The PDK used here is ASAP7 with modified .lib files: the timing, capacitance and power values were changed, while the .lef, .gds and wire RC files are unchanged. All results below are for the modified .lib, and differ from what the original PDK gives.

--- config.mk ---
export PLATFORM = asap7
export DESIGN_NAME = sort_host_sequencer
export DESIGN_NICKNAME = d
export VERILOG_FILES = /design/src/rtl/sort_pkg.sv /design/src/rtl/sort_idx_counter.sv /design/src/rtl/sort_host_sequencer.sv
export SDC_FILE = /design/constraint.sdc
export NUM_CORES = 1
export LEC_CHECK = 0
export BUFFER_PORTS_ARGS = -buffer_cell BUFx2_ASAP7_75t_R
export CORE_MARGIN = 1.2
export CORE_UTILIZATION = 41
export CORNER = WC
export CTS_CLUSTER_DIAMETER = 30
export CTS_CLUSTER_SIZE = 8
export DETAILED_ROUTE_END_ITERATION = 8
export PLACE_DENSITY = 0.79
export SYNTH_ARGS = -nofsm -noshare
export SYNTH_HDL_FRONTEND = slang
export SYNTH_SLANG_ARGS = --single-unit
export WC_NLDM_LIB_FILES = /design/modified/asap7sc7p5t_AO_RVT_SS_nldm_211120.lib /design/modified/asap7sc7p5t_INVBUF_RVT_SS_nldm_220122.lib /design/modified/asap7sc7p5t_OA_RVT_SS_nldm_211120.lib /design/modified/asap7sc7p5t_SIMPLE_RVT_SS_nldm_211120.lib /design/modified/asap7sc7p5t_SEQ_RVT_SS_nldm_220123.lib
--- constraint.sdc ---
# times in ps, capacitances in fF
create_clock -name clk_i -period 585 [get_ports clk_i]
set_input_delay 87.75 -clock clk_i [delete_from_list [all_inputs] [get_ports clk_i]]
set_output_delay 87.75 -clock clk_i [all_outputs]
set_load 1 [all_outputs]
--- src/rtl/sort_pkg.sv ---
// Shared types and defaults for the bubble-sort engine host side.
package sort_pkg;

   localparam int unsigned SortK  = 8;
   localparam int unsigned SortDw = 8;

   typedef enum logic [2:0] {
      StLoad,
      StKick,
      StSort,
      StRead,
      StRelease
   } sort_host_state_t;

endpackage

--- src/rtl/sort_idx_counter.sv ---
// AW-bit index counter with synchronous clear, enable and terminal flag at K-1.
// Wraps to zero when enabled at the terminal value.
module sort_idx_counter
   import sort_pkg::*;
#(
   parameter int unsigned K = SortK,
   localparam int unsigned AW = $clog2(K)
) (
   input  logic          clk_i,
   input  logic          rst_i,
   input  logic          clr_i,
   input  logic          en_i,
   output logic [AW-1:0] cnt_o,
   output logic          term_o
);

   logic [AW-1:0] cnt_q, cnt_d;

   assign term_o = (cnt_q == AW'(K - 1));
   assign cnt_o  = cnt_q;

   always_comb begin
      cnt_d = cnt_q;
      if (clr_i) begin
         cnt_d = '0;
      end else if (en_i) begin
         cnt_d = term_o ? '0 : cnt_q + AW'(1);
      end
   end

   always_ff @(posedge clk_i or posedge rst_i) begin
      if (rst_i) begin
         cnt_q <= '0;
      end else begin
         cnt_q <= cnt_d;
      end
   end

endmodule

--- src/rtl/sort_host_sequencer.sv ---
// Host-side scheduler for the bubble-sort engine: load K words, kick the sort, stream results out.
// Optional sort cycle counter output enabled by SORT_HOST_CYCLE_COUNT_EN.
module sort_host_sequencer
   import sort_pkg::*;
#(
   parameter int unsigned K  = SortK,
   parameter int unsigned DW = SortDw,
   parameter int unsigned CW = 16,
   localparam int unsigned AW = $clog2(K)
) (
   input  logic          clk_i,
   input  logic          rst_i,
   input  logic          in_valid_i,
   input  logic [DW-1:0] in_data_i,
   output logic          in_ready_o,
   output logic          out_valid_o,
   output logic [DW-1:0] out_data_o,
   output logic          out_last_o,
   input  logic          out_ready_i,
   output logic          sort_start_o,
   input  logic          sort_done_i,
   output logic          mem_sel_o,
   output logic [AW-1:0] mem_addr_o,
   output logic [DW-1:0] mem_wdata_o,
   output logic          mem_wr_o,
   input  logic [DW-1:0] mem_rdata_i,
   output logic          busy_o
`ifdef SORT_HOST_CYCLE_COUNT_EN
   ,
   output logic [CW-1:0] sort_cycles_o
`endif
);

   sort_host_state_t state_q, state_d;
   logic [AW-1:0]    cnt;
   logic             cnt_term;
   logic             cnt_en;
   logic             cnt_clr;

   sort_idx_counter #(
      .K (K)
   ) u_idx (
      .clk_i  (clk_i),
      .rst_i  (rst_i),
      .clr_i  (cnt_clr),
      .en_i   (cnt_en),
      .cnt_o  (cnt),
      .term_o (cnt_term)
   );

   // Index is already zero on entry to KICK/RELEASE; clearing there keeps it pinned.
   assign cnt_clr = (state_q == StKick) || (state_q == StRelease);
   assign busy_o  = (state_q != StLoad);

   always_comb begin
      state_d      = state_q;
      in_ready_o   = 1'b0;
      out_valid_o  = 1'b0;
      out_data_o   = '0;
      out_last_o   = 1'b0;
      sort_start_o = 1'b0;
      mem_sel_o    = 1'b0;
      mem_addr_o   = '0;
      mem_wdata_o  = '0;
      mem_wr_o     = 1'b0;
      cnt_en       = 1'b0;
      unique case (state_q)
         StLoad: begin
            in_ready_o  = 1'b1;
            mem_sel_o   = 1'b1;
            mem_addr_o  = cnt;
            mem_wdata_o = in_data_i;
            mem_wr_o    = in_valid_i;
            cnt_en      = in_valid_i;
            if (in_valid_i && cnt_term) state_d = StKick;
         end
         StKick: begin
            sort_start_o = 1'b1;
            state_d      = StSort;
         end
         StSort: begin
            if (sort_done_i) state_d = StRead;
         end
         StRead: begin
            mem_sel_o   = 1'b1;
            mem_addr_o  = cnt;
            out_valid_o = 1'b1;
            out_data_o  = mem_rdata_i;
            out_last_o  = cnt_term;
            cnt_en      = out_ready_i;
            if (out_ready_i && cnt_term) state_d = StRelease;
         end
         StRelease: begin
            // Second start pulse walks the sort controller from done back to idle.
            sort_start_o = 1'b1;
            mem_sel_o    = 1'b1;
            state_d      = StLoad;
         end
         default: state_d = StLoad;
      endcase
   end

   always_ff @(posedge clk_i or posedge rst_i) begin
      if (rst_i) begin
         state_q <= StLoad;
      end else begin
         state_q <= state_d;
      end
   end

`ifdef SORT_HOST_CYCLE_COUNT_EN
   logic [CW-1:0] cyc_q, cyc_d;

   always_comb begin
      cyc_d = cyc_q;
      if (state_q == StKick) begin
         cyc_d = '0;
      end else if (state_q == StSort && cyc_q != '1) begin
         cyc_d = cyc_q + CW'(1);
      end
   end

   always_ff @(posedge clk_i or posedge rst_i) begin
      if (rst_i) begin
         cyc_q <= '0;
      end else begin
         cyc_q <= cyc_d;
      end
   end

   assign sort_cycles_o = cyc_q;
`else
   logic [CW-1:0] unused_cw;
   assign unused_cw = '0;
`endif

endmodule
--- asap7_excerpts/config.mk ---
# Some lines of asap7/config.mk
# The design's config.mk overrides what is set with ?=.
export DONT_USE_CELLS          = *x1p*_ASAP7* *xp*_ASAP7*
export DONT_USE_CELLS          += SDF* ICG*
export MIN_ROUTING_LAYER       ?= M2
export MIN_CLK_ROUTING_LAYER   ?= M4
export MAX_ROUTING_LAYER       ?= M7
--- asap7_excerpts/tech.lef ---
# Some lines of asap7/lef/asap7_tech_1x_201209.lef
LAYER M2
  TYPE ROUTING ;
  DIRECTION HORIZONTAL ;
  WIDTH 0.018 ;
  PITCH 0.045 0.036 ;
END M2
LAYER M3
  TYPE ROUTING ;
  DIRECTION VERTICAL ;
  PITCH 0.036 ;
  WIDTH 0.018 ;
END M3
LAYER M4
  TYPE ROUTING ;
  DIRECTION HORIZONTAL ;
  PITCH 0.048 ;
  WIDTH 0.024 ;
END M4
LAYER M5
  TYPE ROUTING ;
  DIRECTION VERTICAL ;
  PITCH 0.048 ;
  WIDTH 0.024 ;
END M5
LAYER M6
  TYPE ROUTING ;
  DIRECTION HORIZONTAL ;
  PITCH 0.064 ;
  WIDTH 0.032 ;
END M6
LAYER M7
  TYPE ROUTING ;
  DIRECTION VERTICAL ;
  PITCH 0.064 ;
  WIDTH 0.032 ;
  TYPE ROUTING ;
  DIRECTION VERTICAL ;
END M7
# Some lines of asap7/lef/asap7sc7p5t_28_R_1x_220121a.lef
SITE asap7sc7p5t
  CLASS CORE ;
  SIZE 0.054 BY 0.270 ;
END asap7sc7p5t
--- asap7_excerpts/setRC.tcl ---
# Some lines of asap7/setRC.tcl
# kohm/um and fF/um, for estimates until the routed wires are extracted.
set_layer_rc -layer M2 -resistance 4.62311E-02 -capacitance 1.84542E-01
set_layer_rc -layer M3 -resistance 3.63251E-02 -capacitance 1.53955E-01
set_layer_rc -layer M4 -resistance 2.03083E-02 -capacitance 1.89434E-01
set_layer_rc -layer M5 -resistance 1.93005E-02 -capacitance 1.71593E-01
set_layer_rc -layer M6 -resistance 1.18619E-02 -capacitance 1.76146E-01
set_layer_rc -layer M7 -resistance 1.25311E-02 -capacitance 1.47030E-01
set_wire_rc -signal -resistance 3.23151E-02 -capacitance 1.73323E-01
set_wire_rc -clock -resistance 5.13971E-02 -capacitance 1.44549E-01
--- asap7_excerpts/modified/cells.lib ---
/* Modified .lib (not the original ASAP7 values) */
/* Excerpt of the modified library that the flow read. Cells: for some kinds of gate, the type with
   the most instances after synthesis of run 1. Some cells of the worst setup path after synthesis
   of run 1 are included. Delay tables are given for some arcs of that path, cut to the rows and
   columns near its slews and loads. Of an arc's conditions, only those that set its delay on the
   path are kept. Further tables are examples, with their first few index points only. Units and
   nominal conditions, the same in each file, are given once. Everything else is left out. */
/* /design/modified/asap7sc7p5t_AO_RVT_SS_nldm_211120.lib (modified) */
library (asap7sc7p5t_AO_RVT_SS_nldm_211120) {
  delay_model : table_lookup;
  capacitive_load_unit (1,ff);
  leakage_power_unit : "1pW";
  time_unit : "1ps";
  voltage_unit : "1V";
  nom_voltage : 0.63;
  lu_table_template (delay_template_7x7_x1) {
    variable_1 : input_net_transition;
    variable_2 : total_output_net_capacitance;
  }
  cell (AO21x1_ASAP7_75t_R) {
    area : 0.08748;
    leakage_power () {
      value : 925.431;
    }
    pin (Y) {
      direction : output;
      function : "(A1 * A2) + (B)";
      max_capacitance : 46.08;
    }
    pin (A1) {
      direction : input;
      capacitance : 0.483636;
    }
    pin (A2) {
      direction : input;
      capacitance : 0.496557;
    }
    pin (B) {
      direction : input;
      capacitance : 0.497393;
    }
  }
  cell (AO32x1_ASAP7_75t_R) {
    area : 0.11664;
    pin (Y) {
      direction : output;
      function : "(A1 * A2 * A3) + (B1 * B2)";
      max_capacitance : 46.08;
      timing () {
        related_pin : "A3";
        timing_sense : positive_unate;
        timing_type : combinational;
        when : "(A1 * A2 * B1 * !B2)";
        cell_rise (delay_template_7x7_x1) {
          index_1 ("40, 80");
          index_2 ("0.72, 1.44, 2.88");
          values ( \
            "33.6351, 38.5441, 47.0981", \
            "38.7371, 43.7806, 52.4767" \
          );
        }
      }
    }
    pin (A1) {
      direction : input;
      capacitance : 0.438959;
    }
    pin (A2) {
      direction : input;
      capacitance : 0.359883;
    }
    pin (A3) {
      direction : input;
      capacitance : 0.405285;
    }
    pin (B1) {
      direction : input;
      capacitance : 0.390468;
    }
    pin (B2) {
      direction : input;
      capacitance : 0.350708;
    }
  }
}
/* /design/modified/asap7sc7p5t_INVBUF_RVT_SS_nldm_220122.lib (modified) */
library (asap7sc7p5t_INVBUF_RVT_SS_nldm_211120) {
  lu_table_template (delay_template_7x7_x1) {
    variable_1 : input_net_transition;
    variable_2 : total_output_net_capacitance;
  }
  power_lut_template (power_template_7x7_x1) {
    variable_1 : input_transition_time;
    variable_2 : total_output_net_capacitance;
  }
  cell (BUFx6f_ASAP7_75t_R) {
    area : 0.1458;
    leakage_power () {
      value : 2998.59;
    }
    pin (Y) {
      direction : output;
      function : "A";
      max_capacitance : 184.32;
      timing () {
        related_pin : "A";
        timing_sense : positive_unate;
        timing_type : combinational;
        cell_fall (delay_template_7x7_x1) {
          index_1 ("40, 80, 160");
          index_2 ("2.88, 5.76, 11.52");
          values ( \
            "50.6781, 55.5166, 63.4913", \
            "65.0654, 70.2677, 78.7183", \
            "84.0447, 89.7926, 98.8306" \
          );
        }
      }
      internal_power () {
        related_pin : "A";
        rise_power (power_template_7x7_x1) {
          index_1 ("5, 10");
          index_2 ("2.88, 5.76");
          values ( \
            "0.330462, 0.344526", \
            "0.326592, 0.340371" \
          );
        }
      }
    }
    pin (A) {
      direction : input;
      capacitance : 1.01851;
    }
  }
  cell (INVx1_ASAP7_75t_R) {
    area : 0.04374;
    leakage_power () {
      value : 537.44;
    }
    pin (Y) {
      direction : output;
      function : "!A";
      max_capacitance : 46.08;
      timing () {
        related_pin : "A";
        timing_sense : negative_unate;
        timing_type : combinational;
        cell_rise (delay_template_7x7_x1) {
          index_1 ("5, 10, 20");
          index_2 ("0.72, 1.44");
          values ( \
            "9.93603, 14.6233", \
            "11.7055, 16.4251", \
            "15.21, 20.0288" \
          );
        }
      }
    }
    pin (A) {
      direction : input;
      capacitance : 0.515102;
    }
  }
}
/* /design/modified/asap7sc7p5t_OA_RVT_SS_nldm_211120.lib (modified) */
library (asap7sc7p5t_OA_RVT_SS_nldm_211120) {
  lu_table_template (delay_template_7x7_x1) {
    variable_1 : input_net_transition;
    variable_2 : total_output_net_capacitance;
  }
  cell (OA211x2_ASAP7_75t_R) {
    area : 0.11664;
    leakage_power () {
      value : 2020.25;
    }
    pin (Y) {
      direction : output;
      function : "(A1 * B * C) + (A2 * B * C)";
      max_capacitance : 92.16;
      timing () {
        related_pin : "A1";
        timing_sense : positive_unate;
        timing_type : combinational;
        cell_rise (delay_template_7x7_x1) {
          index_1 ("5, 10, 20");
          index_2 ("1.44, 2.88");
          values ( \
            "50.6974, 59.4403", \
            "52.5567, 61.2781", \
            "56.5248, 65.2717" \
          );
        }
      }
    }
    pin (A1) {
      direction : input;
      capacitance : 0.529446;
    }
    pin (A2) {
      direction : input;
      capacitance : 0.563242;
    }
    pin (B) {
      direction : input;
      capacitance : 0.426982;
    }
    pin (C) {
      direction : input;
      capacitance : 0.438933;
    }
  }
}
/* /design/modified/asap7sc7p5t_SIMPLE_RVT_SS_nldm_211120.lib (modified) */
library (asap7sc7p5t_SIMPLE_RVT_SS_nldm_211120) {
  lu_table_template (delay_template_7x7_x1) {
    variable_1 : input_net_transition;
    variable_2 : total_output_net_capacitance;
  }
  power_lut_template (power_template_7x7_x1) {
    variable_1 : input_transition_time;
    variable_2 : total_output_net_capacitance;
  }
  cell (AND2x2_ASAP7_75t_R) {
    area : 0.08748;
    leakage_power () {
      value : 2303.63;
    }
    pin (Y) {
      direction : output;
      function : "(A * B)";
      max_capacitance : 92.16;
      internal_power () {
        related_pin : "B";
        rise_power (power_template_7x7_x1) {
          index_1 ("5, 10");
          index_2 ("1.44, 2.88, 5.76");
          values ( \
            "0.177725, 0.185469, 0.192347", \
            "0.175552, 0.182783, 0.189848" \
          );
        }
      }
    }
    pin (A) {
      direction : input;
      capacitance : 0.474346;
    }
    pin (B) {
      direction : input;
      capacitance : 0.519811;
    }
  }
  cell (AND3x1_ASAP7_75t_R) {
    area : 0.08748;
    pin (Y) {
      direction : output;
      function : "(A * B * C)";
      max_capacitance : 46.08;
      timing () {
        related_pin : "B";
        timing_sense : positive_unate;
        timing_type : combinational;
        cell_rise (delay_template_7x7_x1) {
          index_1 ("20, 40");
          index_2 ("0.72, 1.44");
          values ( \
            "39.6031, 45.8303", \
            "44.604, 50.7973" \
          );
        }
      }
    }
    pin (A) {
      direction : input;
      capacitance : 0.581588;
    }
    pin (B) {
      direction : input;
      capacitance : 0.541801;
    }
    pin (C) {
      direction : input;
      capacitance : 0.540964;
    }
  }
  cell (NAND2x1_ASAP7_75t_R) {
    area : 0.08748;
    leakage_power () {
      value : 897.512;
    }
    pin (Y) {
      direction : output;
      function : "(!A) + (!B)";
      max_capacitance : 46.08;
      timing () {
        related_pin : "A";
        timing_sense : negative_unate;
        timing_type : combinational;
        cell_rise (delay_template_7x7_x1) {
          index_1 ("5, 10");
          index_2 ("0.72, 1.44, 2.88");
          values ( \
            "21.5876, 28.4327, 41.8345", \
            "23.9588, 30.8627, 44.3201" \
          );
        }
      }
    }
    pin (A) {
      direction : input;
      capacitance : 1.09138;
    }
    pin (B) {
      direction : input;
      capacitance : 1.09084;
    }
  }
  cell (NOR2x1_ASAP7_75t_R) {
    area : 0.08748;
    leakage_power () {
      value : 1311.95;
    }
    pin (Y) {
      direction : output;
      function : "(!A * !B)";
      max_capacitance : 46.08;
      timing () {
        related_pin : "B";
        timing_sense : negative_unate;
        timing_type : combinational;
        cell_rise (delay_template_7x7_x1) {
          index_1 ("10, 20, 40");
          index_2 ("1.44, 2.88, 5.76, 11.52");
          values ( \
            "19.5406, 29.4986, 49.1534, 88.4979", \
            "22.7344, 32.7646, 52.4228, 91.4738", \
            "28.7422, 39.5475, 59.1881, 98.362" \
          );
        }
      }
    }
    pin (A) {
      direction : input;
      capacitance : 0.808576;
    }
    pin (B) {
      direction : input;
      capacitance : 0.821862;
    }
  }
  cell (OR2x2_ASAP7_75t_R) {
    area : 0.08748;
    leakage_power () {
      value : 1481.14;
    }
    pin (Y) {
      direction : output;
      function : "(A) + (B)";
      max_capacitance : 92.16;
      timing () {
        related_pin : "A";
        timing_sense : positive_unate;
        timing_type : combinational;
        cell_rise (delay_template_7x7_x1) {
          index_1 ("5, 10, 20, 40");
          index_2 ("1.44, 2.88, 5.76");
          values ( \
            "34.1911, 41.1458, 53.7334", \
            "36.6592, 43.6074, 56.2346", \
            "41.3359, 48.2661, 60.863", \
            "50.6257, 57.5125, 70.0885" \
          );
        }
      }
    }
    pin (A) {
      direction : input;
      capacitance : 0.41154;
    }
    pin (B) {
      direction : input;
      capacitance : 0.423534;
    }
  }
  cell (TIEHIx1_ASAP7_75t_R) {
    area : 0.04374;
    leakage_power () {
      value : 1.09466;
    }
    pin (H) {
      direction : output;
      function : "1";
    }
  }
  cell (XOR2x2_ASAP7_75t_R) {
    area : 0.16038;
    leakage_power () {
      value : 1876.17;
    }
    pin (Y) {
      direction : output;
      function : "(A * !B) + (!A * B)";
      max_capacitance : 92.16;
      timing () {
        related_pin : "A";
        timing_sense : positive_unate;
        timing_type : combinational;
        when : "!B";
        cell_rise (delay_template_7x7_x1) {
          index_1 ("5, 10");
          index_2 ("1.44, 2.88, 5.76");
          values ( \
            "45.0313, 53.3546, 67.6956", \
            "47.0169, 55.3224, 69.6533" \
          );
        }
      }
    }
    pin (A) {
      direction : input;
      capacitance : 0.703222;
    }
    pin (B) {
      direction : input;
      capacitance : 0.747959;
    }
  }
}
/* /design/modified/asap7sc7p5t_SEQ_RVT_SS_nldm_220123.lib (modified) */
library (asap7sc7p5t_SEQ_RVT_SS_nldm_220123) {
  lu_table_template (delay_template_7x7) {
    variable_1 : input_net_transition;
    variable_2 : total_output_net_capacitance;
  }
  power_lut_template (passive_power_template_7x1) {
    variable_1 : input_transition_time;
  }
  cell (DFFASRHQNx1_ASAP7_75t_R) {
    area : 0.37908;
    leakage_power () {
      value : 4004.39;
    }
    pin (QN) {
      direction : output;
      function : "IQN";
      max_capacitance : 46.08;
      timing () {
        related_pin : "CLK";
        timing_sense : non_unate;
        timing_type : rising_edge;
        cell_fall (delay_template_7x7) {
          index_1 ("5, 10");
          index_2 ("0.72, 1.44");
          values ( \
            "105.252, 117.505", \
            "107.652, 119.933" \
          );
        }
      }
    }
    pin (CLK) {
      direction : input;
      capacitance : 0.377564;
      internal_power () {
        when : "(!D * !RESETN * !SETN * !QN)";
        rise_power (passive_power_template_7x1) {
          index_1 ("5, 10");
          values ( \
            "0.159201, 0.158022" \
          );
        }
      }
    }
    pin (D) {
      direction : input;
      capacitance : 0.459196;
    }
    pin (RESETN) {
      direction : input;
      capacitance : 0.612502;
    }
    pin (SETN) {
      direction : input;
      capacitance : 0.892977;
    }
    ff (IQN,IQNN) {
      clear : "!SETN";
      clocked_on : "CLK";
      next_state : "!D";
      preset : "!RESETN";
    }
  }
}
The following results are with the modified .lib, not the original.
== Use of the excerpt's cells after synthesis of run 1 ==
{| class="wikitable"
|+ Instances and area
! library cell !! count !! area of all instances (um2)
|-
| AND2x2 || 12 || 1.050
|-
| AND3x1 || 12 || 1.050
|-
| DFFASRHQNx1 || 6 || 2.274
|-
| INVx1 || 6 || 0.262
|-
| BUFx6f || 5 || 0.729
|-
| NOR2x1 || 5 || 0.437
|-
| AO21x1 || 4 || 0.350
|-
| NAND2x1 || 3 || 0.262
|-
| OA211x2 || 2 || 0.233
|-
| XOR2x2 || 1 || 0.160
|-
| AO32x1 || 1 || 0.117
|-
| OR2x2 || 1 || 0.087
|-
| TIEHIx1 || 1 || 0.044
|-
| types not in the excerpt (6) || 10 || 1.123
|-
| total || 69 || 8.179
|}

== Worst setup path after synthesis of run 1, arc by arc ==
No wires, ideal clock.

* Path kind: register -> register
* Clock arrival at the launching flip-flop: 0.0 ps

{| class="wikitable"
|+ Arc by arc
! library cell !! timing arc !! edges !! input slew (ps) !! load capacitance (fF) !! arc delay (ps) !! arrival at the output (ps)
|-
| DFFASRHQNx1 || CLK->QN || rise->fall || 0.0 || 1.02 || 107.9 || 107.9
|-
| BUFx6f || A->Y || fall->fall || 51.2 || 4.82 || 58.0 || 165.9
|-
| NOR2x1 || B->Y || fall->rise || 23.8 || 2.92 || 34.4 || 200.3
|-
| AO32x1 || A3->Y || rise->rise || 52.5 || 1.02 || 37.3 || 237.6
|-
| BUFx6f || A->Y || rise->rise || 21.3 || 4.33 || 40.3 || 277.9
|-
| AND3x1 || B->Y || rise->rise || 23.7 || 0.40 || 37.8 || 315.7
|-
| OR2x2 || A->Y || rise->rise || 19.1 || 1.02 || 38.9 || 354.6
|-
| BUFx6f || A->Y || rise->rise || 19.0 || 0.46 || 32.0 || 386.6
|}

* Arrival time: 386.6 ps
* Required time: 541.3 ps
* Path slack: 154.6 ps

The following results are with the modified .lib, not the original.
==> metrics, run 1 <==
RR Endpoint=u_idx.cnt_o[2]; Final Instance Count excl. Fillers=roughly 150; Yosys warning count=1; CTS tree=built; cts repair resizes=0; Setup WS pre-CTS=a little under 90 ps; synthesized area=between 8 and 9 µm²; ANT cells=0; simple logic cell fraction of the synthesized area=39.2%; crit end category=output pin; Fmax=roughly 1800 MHz; placed cells=142; VDD IR max=1950 µV; Nets=138; drt drc=0; Area Overhead vs Synth=46.4%; number of CTS-inserted buffers=3; CTS Hold Buffers Added=0; r2r startpoint=state_q[0]; crit path time final=approximately 560 ps; H-tree Lvls=1; routed via count=slightly below 800; sequential area share after synthesis=~28%; GR M2 Demand/Resource=between 10% and 20%; drt total wl=~210 µm; kind of critical path=reg -> out; R2R Setup Slk=approximately 110 ps; Synth cell types=19; setup ws final=27.8 ps; Leak Pwr=113 nW; CP Launch Type=register; Post-Layout Inst Area=12.0 µm²; PortBufs=between 40 and 50; total global routing overflow=0; Final Hold Viols=0; max-slew violations=0; M3 Use GR=8.79%; CP max-delay cell=DFFASRHQNx1; Post-Route Utilization=approximately two thirds; Syn Area/Cell=roughly 0.12 µm²; min-delay worst type=in -> async; total die area=approximately 47 µm²; routed len/inst=approximately 1.5 µm; slew margin rel.=between 50% and 60%; final setup skew=between 3 and 4 ps; Longest Clk Path Bufs=2; grt peak-use layer=M2; flops & latches, synth=6; area post-placement=approximately 12 µm²; DR pass1 iterations=2; Starting Density=between 40% and 50%; critical path's largest stage delay=168 ps; I/O pin count=47; M4 usage=2.91%; Post CTS Setup Buffer Count=0; largest net degree at the start of global routing=15; # setup viols final=0; Worst-Margin Slew=about 140 ps; die height=6.87 µm; hold_ws=about 21 ps; via count of the first global-routing pass=approximately 770; R2R cell count=4; xor/xnor cell area share of the yosys netlist=around 2%; Final Power=between 0.07 and 0.08 mW; final antenna-violating net count=0; Vias per Instance=about 5.4; share of cells above drive strength 1=between 50% and 60%; Clk Latency, worst-skew pair=75 ps; row cnt=15; CP arrival=about 470 ps; Worst Path Max Fanout=14; first-pass GRT wire length=343 µm; unrepaired setup endpoints after global routing=false; core box area=between 15 and 20 µm²; 1st-iter DRT viols=8; adder-cell area share of the yosys netlist=0%; P per Cell Area=6250 nW/µm²; critical path required time=between 400 and 500 ps; Setup TNS=0 ps; max cap viols=0; gr usage total=around 5.5%; Critical Path, Cell by Cell=NOR2x2 -> OAI21x1 -> NOR2x1 -> BUFx2; half-perimeter wire length after placement=approximately 190 µm; Mapped Cells=69; root buf cell=BUFx2; Final GP Congestion=roughly 0.5; complex-gate fraction of the synthesized area=around 15%; clock sink count=6; Clock transition at path regs=around 23 ps; ratio of final minimum period to clock period=a little over nine tenths; largest family of logic cells by synthesized area=simple AND/OR/NAND/NOR gates; status=completed; die extent in x=between 6 and 7 µm
worst max-delay path, delay by kind of cell, from the launching register on:
family | cells | cell delay, ps
DFF | 1 | 168
and+or+nand+nor | 2 | 106
AOI/OAI and AO/OA | 1 | 63
buffers and inverters | 1 | 56
cell usage after synthesis:
cell / number / share of area (%)
AND2x2: 12 / 13
AND3x1: 12 / 13
AO21x1: 4 / 4.3
AO32x1: 1 / 1.4
AOI211x1: 1 / 2.1
AOI21x1: 1 / 1.4
BUFx2: 4 / 3.6
BUFx6f: 5 / 8.9
DFFASRHQNx1: 6 / 28
INVx1: 6 / 3.2
NAND2x1: 3 / 3.2
NOR2x1: 5 / 5.3
NOR3x1: 2 / 3.9
OA211x2: 2 / 2.9
OA21x2: 1 / 1.2
OAI21x1: 1 / 1.4
OR2x2: 1 / 1.1
TIEHIx1: 1 / 0.53
XOR2x2: 1 / 2.0
cell usage in the layout (no fill, tap or decap):
cell | synthesis | layout
XOR2x2 | 1 | 1
OAI21x1 | 1 | 1
OA211x2 | 2 | 2
AOI21x1 | 1 | 1
OA21x2 | 1 | 1
NOR2x1 | 5 | 4
AND3x1 | 12 | 12
NAND2x1 | 3 | 3
AND2x2 | 12 | 12
AO32x1 | 1 | 1
BUFx2 | 4 | 49
NOR3x1 | 2 | 2
NOR2x2 | 0 | 1
AOI211x1 | 1 | 1
INVx1 | 6 | 6
OR2x2 | 1 | 1
BUFx3 | 0 | 1
DFFASRHQNx1 | 6 | 6
AO21x1 | 4 | 4
TIEHIx1 | 1 | 6
kinds of logic (layout without fill, tap and decap cells):
group,after synthesis,after routing
other,1,6
buffers and inverters,15,56
XOR/XNOR,1,1
AO/OA/AOI/OAI,11,11
AND/OR/NAND/NOR,35,35
flip-flops,6,6
routing by layer:
layer  routed length, µm  vias to the layer above
M5                    28                        0
M4                    28                       29
M1                     -                      307
M7                     0                        -
M2                    71                      367
M6                     0                        0
M3                    84                       79
layout make-up:
class,instances,area (µm²)
timing repair buffer,47,3.44
sequential,6,2.27
tap,30,0.875
clock buffer,3,0.219
tie,6,0.262
fill,124,5.74
multi-input combinational,47,4.64
inverter,6,0.262
flip-flops by register name, indices dropped and copies added, names as in the netlist:
signal,cells
state_q,3
u_idx.cnt_o,3
power by group:
part           total [mW]  internal [mW]  switching [mW]
Combinational      0.0510         0.0294          0.0215
Sequential         0.0177         0.0108         0.00686
Clock             0.00608        0.00335         0.00272
Total              0.0748         0.0436          0.0311
worst max path at each step:
stage,startpoint,end,cells after the start
after floorplan,state_q[0],u_idx.cnt_o[2],7
after global placement,state_q[0],mem_addr_o[0],4
after detailed placement,state_q[0],mem_addr_o[0],4
after CTS,state_q[0],mem_addr_o[0],4
after global routing,state_q[0],mem_addr_o[0],4
final,state_q[0],mem_addr_o[0],4
(Power assumes the default switching activity.)
==> inputs of run 2 (changes only) <==
Settings changed: CORE_UTILIZATION 41 to 43, CTS_BUF_LIST set to BUFx2_ASAP7_75t_R BUFx4_ASAP7_75t_R BUFx8_ASAP7_75t_R, PLACE_DENSITY 0.79 to 0.82.
The following results are with the modified .lib, not the original.
==> run 2 against run 1 <==
Combinational power up 1%; power increased by 1.1%; sequential cell count unchanged; clock-buffer cell count is the same; cell count increased by 0.69%; routed wire length shrank 1.9%; first-iteration DRC count grew to 2.6 times the previous value; fmax is 1.6% higher; via count fell by 0.64%; design area is 0.73% higher; largest cell class unchanged.
==> metrics, run 2 (synthesis results as in run 1) <==
Final Power=0.0756 mW (+1.1%); commonest non-fill, non-tap cell in the layout=BUFx2; share of cells above drive strength 1=59.5% (+0.35 points); unrepaired setup endpoints after global routing=false; Longest Clk Path Bufs=2 (unchanged); Nets=139 (+0.72%); Worst Path Max Fanout=14 (unchanged); clock share of power=8.8% (+0.7 points); ratio of final minimum period to clock period=93.7% (-1.5 points); routed via count=777 (-0.64%); Leak Pwr=114 nW (+1.1%); CTS Hold Buffers Added=0 (unchanged); die extent in x=6.76 µm (-1.5%); P per Cell Area=6270 nW/µm² (+0.34%); drt drc=0 (unchanged); CTS tree=built; R2R Setup Slk=117 ps (+5 ps); Starting Density=47.3% (+1.2 points); PortBufs=46 (unchanged); clock sink count=6 (unchanged); root buf cell=BUFx2; crit end category=output pin; Fmax=1820 MHz (+1.6%); fill count=98 (-21%); kind of critical path=reg -> out; Clk Latency, worst-skew pair=77 ps (+2 ps); sequential cell fraction of total power=23.1% (-0.6 points); final antenna-violating net count=0 (unchanged); # setup viols final=0 (unchanged); min-delay worst type=in -> async; CP Launch Type=register; CP arrival=460 ps (-9 ps); total global routing overflow=0 (unchanged); Post-Route Utilization=69.8% (+2.2 points); 1st-iter DRT viols=21 (+13); Worst-Margin Slew=132 ps (-10.7 ps); Area Overhead vs Synth=47.4%; multi-input logic area=4.64 µm² (unchanged); Int Power=0.0440 mW (+0.98%); Final Hold Viols=0 (unchanged); total die area=45.7 µm² (-3.0%); Net Sw Power=0.0315 mW (+1.2%); Gate power share=68.1% (about the same); switching share of power=41.6% (+0.057 points); I/O pin count=47 (unchanged); max cap viols=0 (unchanged); Setup WS pre-CTS=88.5 ps (+0.399 ps); Vias per Instance=5.32 (-1.3%); max-slew violations=0 (unchanged); largest net degree at the start of global routing=15 (unchanged); Setup TNS=0 ps (unchanged); routed len/inst=1.42 µm (-2.6%); setup ws final=36.9 ps (+9.02 ps); number of CTS-inserted buffers=3 (unchanged); row cnt=15 (unchanged); most frequent cells in the layout=49 x BUFx2, 12 x AND3x1, 12 x AND2x2; die height=6.76 µm (-1.5%); via count of the first global-routing pass=770 (+0.26%); half-perimeter wire length after placement=181 µm (-3.0%); slew margin rel.=58.8% (+3.3 points); final setup skew=3.50 ps (-0.123 ps); DR pass1 iterations=3 (+1); ANT cells=0 (unchanged); critical path required time=497 ps (about the same); H-tree Lvls=1 (unchanged); VDD IR max=1620 µV (-17%); FF/Latch Area=2.27 µm² (unchanged); core box area=17.3 µm² (-2.5%); gr usage total=5.84% (+0.29 points); first-pass GRT wire length=326 µm (-5.0%); status=completed; crit path time final=548 ps (-9.02 ps); Clock transition at path regs=27 ps (+4 ps); drt total wl=207 µm (-1.9%); Final GP Congestion=0.521 (+3.5%)
## run 2: cell type report
cell class | count | area share, %
multi-input combinational | 47 | 38.5
tap | 30 | 7.26
sequential | 6 | 18.9
inverter | 6 | 2.18
timing repair buffer | 48 | 29.3
clock buffer | 3 | 1.81
tie | 6 | 2.18
## run 2: critical path, stage by stage, from the launching register on
cell         delay [ps]
DFFASRHQNx1         160
NOR2x2               75
OAI21x1              62
NOR2x1               29
BUFx2                56
## run 2: stage by stage
step / hold slack, ps / area, µm² / cells
final: 18.0 / 12.1 / 146
after global routing: 13.6 / 12.1 / 146
after CTS: 18.3 / 12.0 / 145
after detailed placement: 108 / 11.7 / 142
after global placement: 107 / 11.7 / 142
after floorplan: 65.2 / 8.40 / 74
## run 2: worst paths after layout
| check | start | end | cells after the start |
|---|---|---|---|
| max in group asynchronous | rst_i | u_idx.cnt_o[0] | 2 |
| setup / recovery | state_q[1] | mem_addr_o[0] | 4 |
| min in group clk_i | out_ready_i | state_q[2] | 2 |
| hold / removal | rst_i | state_q[2] | 2 |
| setup reg to reg | state_q[1] | u_idx.cnt_o[2] | 4 |
| hold reg to reg | u_idx.cnt_o[1] | u_idx.cnt_o[1] | 1 |
## run 2: per-layer routing
| metal | GRT usage, % | up-vias | wire length, µm | part of all wire [%] |
|---|---|---|---|---|
| M3 | 9.40 | 75 | 79 | 38 |
| M1 | - | 309 | - | - |
| M2 | 9.92 | 359 | 56 | 27 |
| M5 | 6.03 | 0 | 38 | 18 |
| M4 | 4.23 | 34 | 32 | 15 |
| M6 | 0 | 0 | 0 | 0 |
| M7 | 0 | - | 0 | 0 |
## run 2: timing repair
item | 4_1_cts | 5_1_grt
setup endpoints to repair | 2 | 2
cloned | 0 | 0
gates resized for setup | 1 | 0
setup buffers | 0 | 1
## run 2: power by group through the flow
stage	registers, mW	logic (mW)	clock network [mW]
2_1_floorplan	0.0138	0.0462	0
3_3_place_gp	0.0173	0.0504	0
3_5_place_dp	0.0176	0.0507	0
4_1_cts	0.0177	0.0511	0.00654
5_1_grt	0.0181	0.0547	0.00711
6_report	0.0175	0.0515	0.00663
==> inputs of run 3 (changes only) <==
==> constraint.sdc (replaced) <==
# times in ps, capacitances in fF
create_clock -name clk_i -period 585 [get_ports clk_i]
set_input_delay 58.5 -clock clk_i [delete_from_list [all_inputs] [get_ports clk_i]]
set_output_delay 58.5 -clock clk_i [all_outputs]
set_load 1 [all_outputs]
The following results are with the modified .lib, not the original.
==> run 3 against run 2 <==
Clock power is 6.3% lower; fmax increased by 3.5%; global-route usage grew 0.13 points; power decreased by 1.2%; first-iteration DRC count shrank 19%; sequential cell count unchanged; hold slack improved by 0.70 ps; cell count stayed put; combinational power fell by 2%.
==> metrics, run 3 (synthesis results as in run 1) <==
RR Endpoint=u_idx.cnt_o[2]; row cnt=15 (unchanged); Final Instance Count excl. Fillers=146 (unchanged); core box area=17.3 µm² (unchanged); FF/Latch Area=2.27 µm² (unchanged); largest net degree at the start of global routing=15 (unchanged); placed cells=142 (unchanged); Setup WS pre-CTS=116 ps (+27.9 ps); max-slew violations=0 (unchanged); DR pass1 iterations=3 (unchanged); 1st-iter DRT viols=17 (-19%); total global routing overflow=0 (unchanged); commonest non-fill, non-tap cell in the layout=BUFx2; via count of the first global-routing pass=810 (+5.2%); PortBufs=46 (unchanged); VDD IR max=1570 µV (-3.1%); min-delay worst type=in -> reg; max cap viols=0 (unchanged); CP arrival=471 ps (+11 ps); critical path's largest stage delay=171 ps (+11 ps); routed len/inst=1.40 µm (-1.4%); Post-Route Utilization=69.7% (-0.084 points); Nets=139 (unchanged); Clk Latency, worst-skew pair=75 ps (-2 ps); I/O pin count=47 (unchanged); Setup TNS=0 ps (unchanged); Area Overhead vs Synth=47.2%; setup ws final=55.4 ps (+18.5 ps); Leak Pwr=113 nW (-0.62%); half-perimeter wire length after placement=181 µm (about the same); Longest Clk Path Bufs=2 (unchanged); CP Launch Type=register; total die area=45.7 µm² (unchanged); Starting Density=47.3% (unchanged); R2R Setup Slk=106 ps (-11 ps); kind of critical path=reg -> out; Critical Path, Cell by Cell=NOR2x2 -> OAI21x1 -> NOR2x1 -> BUFx2; ANT cells=0 (unchanged); Fmax=1890 MHz (+3.5%); Worst Hold Launch=out_ready_i; CTS tree=built; drt drc=0 (unchanged); gr usage total=5.97% (+0.13 points); unrepaired setup endpoints after global routing=false; first-pass GRT wire length=331 µm (+1.5%); number of CTS-inserted buffers=3 (unchanged); P per Cell Area=6200 nW/µm² (-1.1%); Worst-Margin Slew=146 ps (+13.8 ps); final setup skew=3.80 ps (+0.304 ps); root buf cell=BUFx2; R2R cell count=4 (unchanged); Post-Layout Inst Area=12.0 µm² (-0.12%); routed via count=746 (-4.0%); ratio of final minimum period to clock period=90.5% (-3.2 points); hold_ws=18.7 ps (+0.699 ps); final antenna-violating net count=0 (unchanged); most frequent cells in the layout=50 x BUFx2, 12 x AND3x1, 12 x AND2x2; status=completed; CP max-delay cell=DFFASRHQNx1; Final Power=0.0747 mW (-1.2%); critical path required time=527 ps (+29 ps); die extent in x=6.76 µm (unchanged); Hold EP=state_q[2]; Worst Path Max Fanout=14 (unchanged); slew margin rel.=54.4% (-4.3 points); multi-input logic area=4.64 µm² (unchanged); die height=6.76 µm (unchanged); H-tree Lvls=1 (unchanged); hold path cells=2; crit path time final=530 ps (-18.5 ps); area post-placement=11.7 µm² (unchanged); clock sink count=6 (unchanged); fill count=102 (+4.1%); share of cells above drive strength 1=59.5% (unchanged); Clock transition at path regs=25 ps (-2 ps); crit end category=output pin; Vias per Instance=5.11 (-4.0%); drt total wl=204 µm (-1.4%); Final Hold Viols=0 (unchanged); Final GP Congestion=0.527 (+1.3%); r2r startpoint=state_q[0]; # setup viols final=0 (unchanged)
## run 3: cell types whose count changed in the layout (fill, tap and decap cells not counted)
cell / change
BUFx2: +1
BUFx3: -1
## run 3: how the worst max path moves through the flow
stage                     slack [ps]  depth (start not counted)        from        endpoint
after CTS                         27                          4  state_q[0]   mem_addr_o[0]
after global routing              23                          4  state_q[0]   mem_addr_o[0]
after detailed placement         116                          4  state_q[0]  u_idx.cnt_o[2]
after global placement           125                          4  state_q[0]   mem_addr_o[0]
final                             55                          4  state_q[0]   mem_addr_o[0]
after floorplan                  155                          7  state_q[0]  u_idx.cnt_o[2]
## run 3: area by class of cell
type                    count  share of cell area (%)
multi-input cells          47                    38.5
repair buffers             48                    29.2
well taps                  30                    7.26
clock buffers               3                    1.82
inverters                   6                    2.18
flip-flops and latches      6                    18.9
tie cells                   6                    2.18
## run 3: routing by layer
layer | track usage (%) | vias to the layer above | wire [µm]
M2 | 9.84 | 342 | 54
M3 | 10.6 | 62 | 89
M1 | - | 309 | -
M7 | 0 | - | 0
M6 | 0 | 0 | 0
M5 | 5.83 | 0 | 31
M4 | 3.65 | 33 | 29
## run 3: repair_timing
action / in CTS / in global routing
hold buffers: 1 / 0
endpoints found under the setup margin: 0 / 3
setup buffers: 0 / 0
gates resized for setup: 0 / 1
endpoints found under the hold margin: 6 / 0
## run 3: worst max-delay path, delay by kind of cell (launching register included)
family / cells / cell delay, ps
buffers and inverters: 1 / 55
AO/OA/AOI/OAI: 1 / 62
AND/OR/NAND/NOR: 2 / 106
flip-flops: 1 / 171
## run 3: power breakdown
part	switching [mW]	total (mW)	internal, mW
Combinational	0.0211	0.0507	0.0295
Sequential	0.00694	0.0178	0.0108
Clock	0.00285	0.00621	0.00336
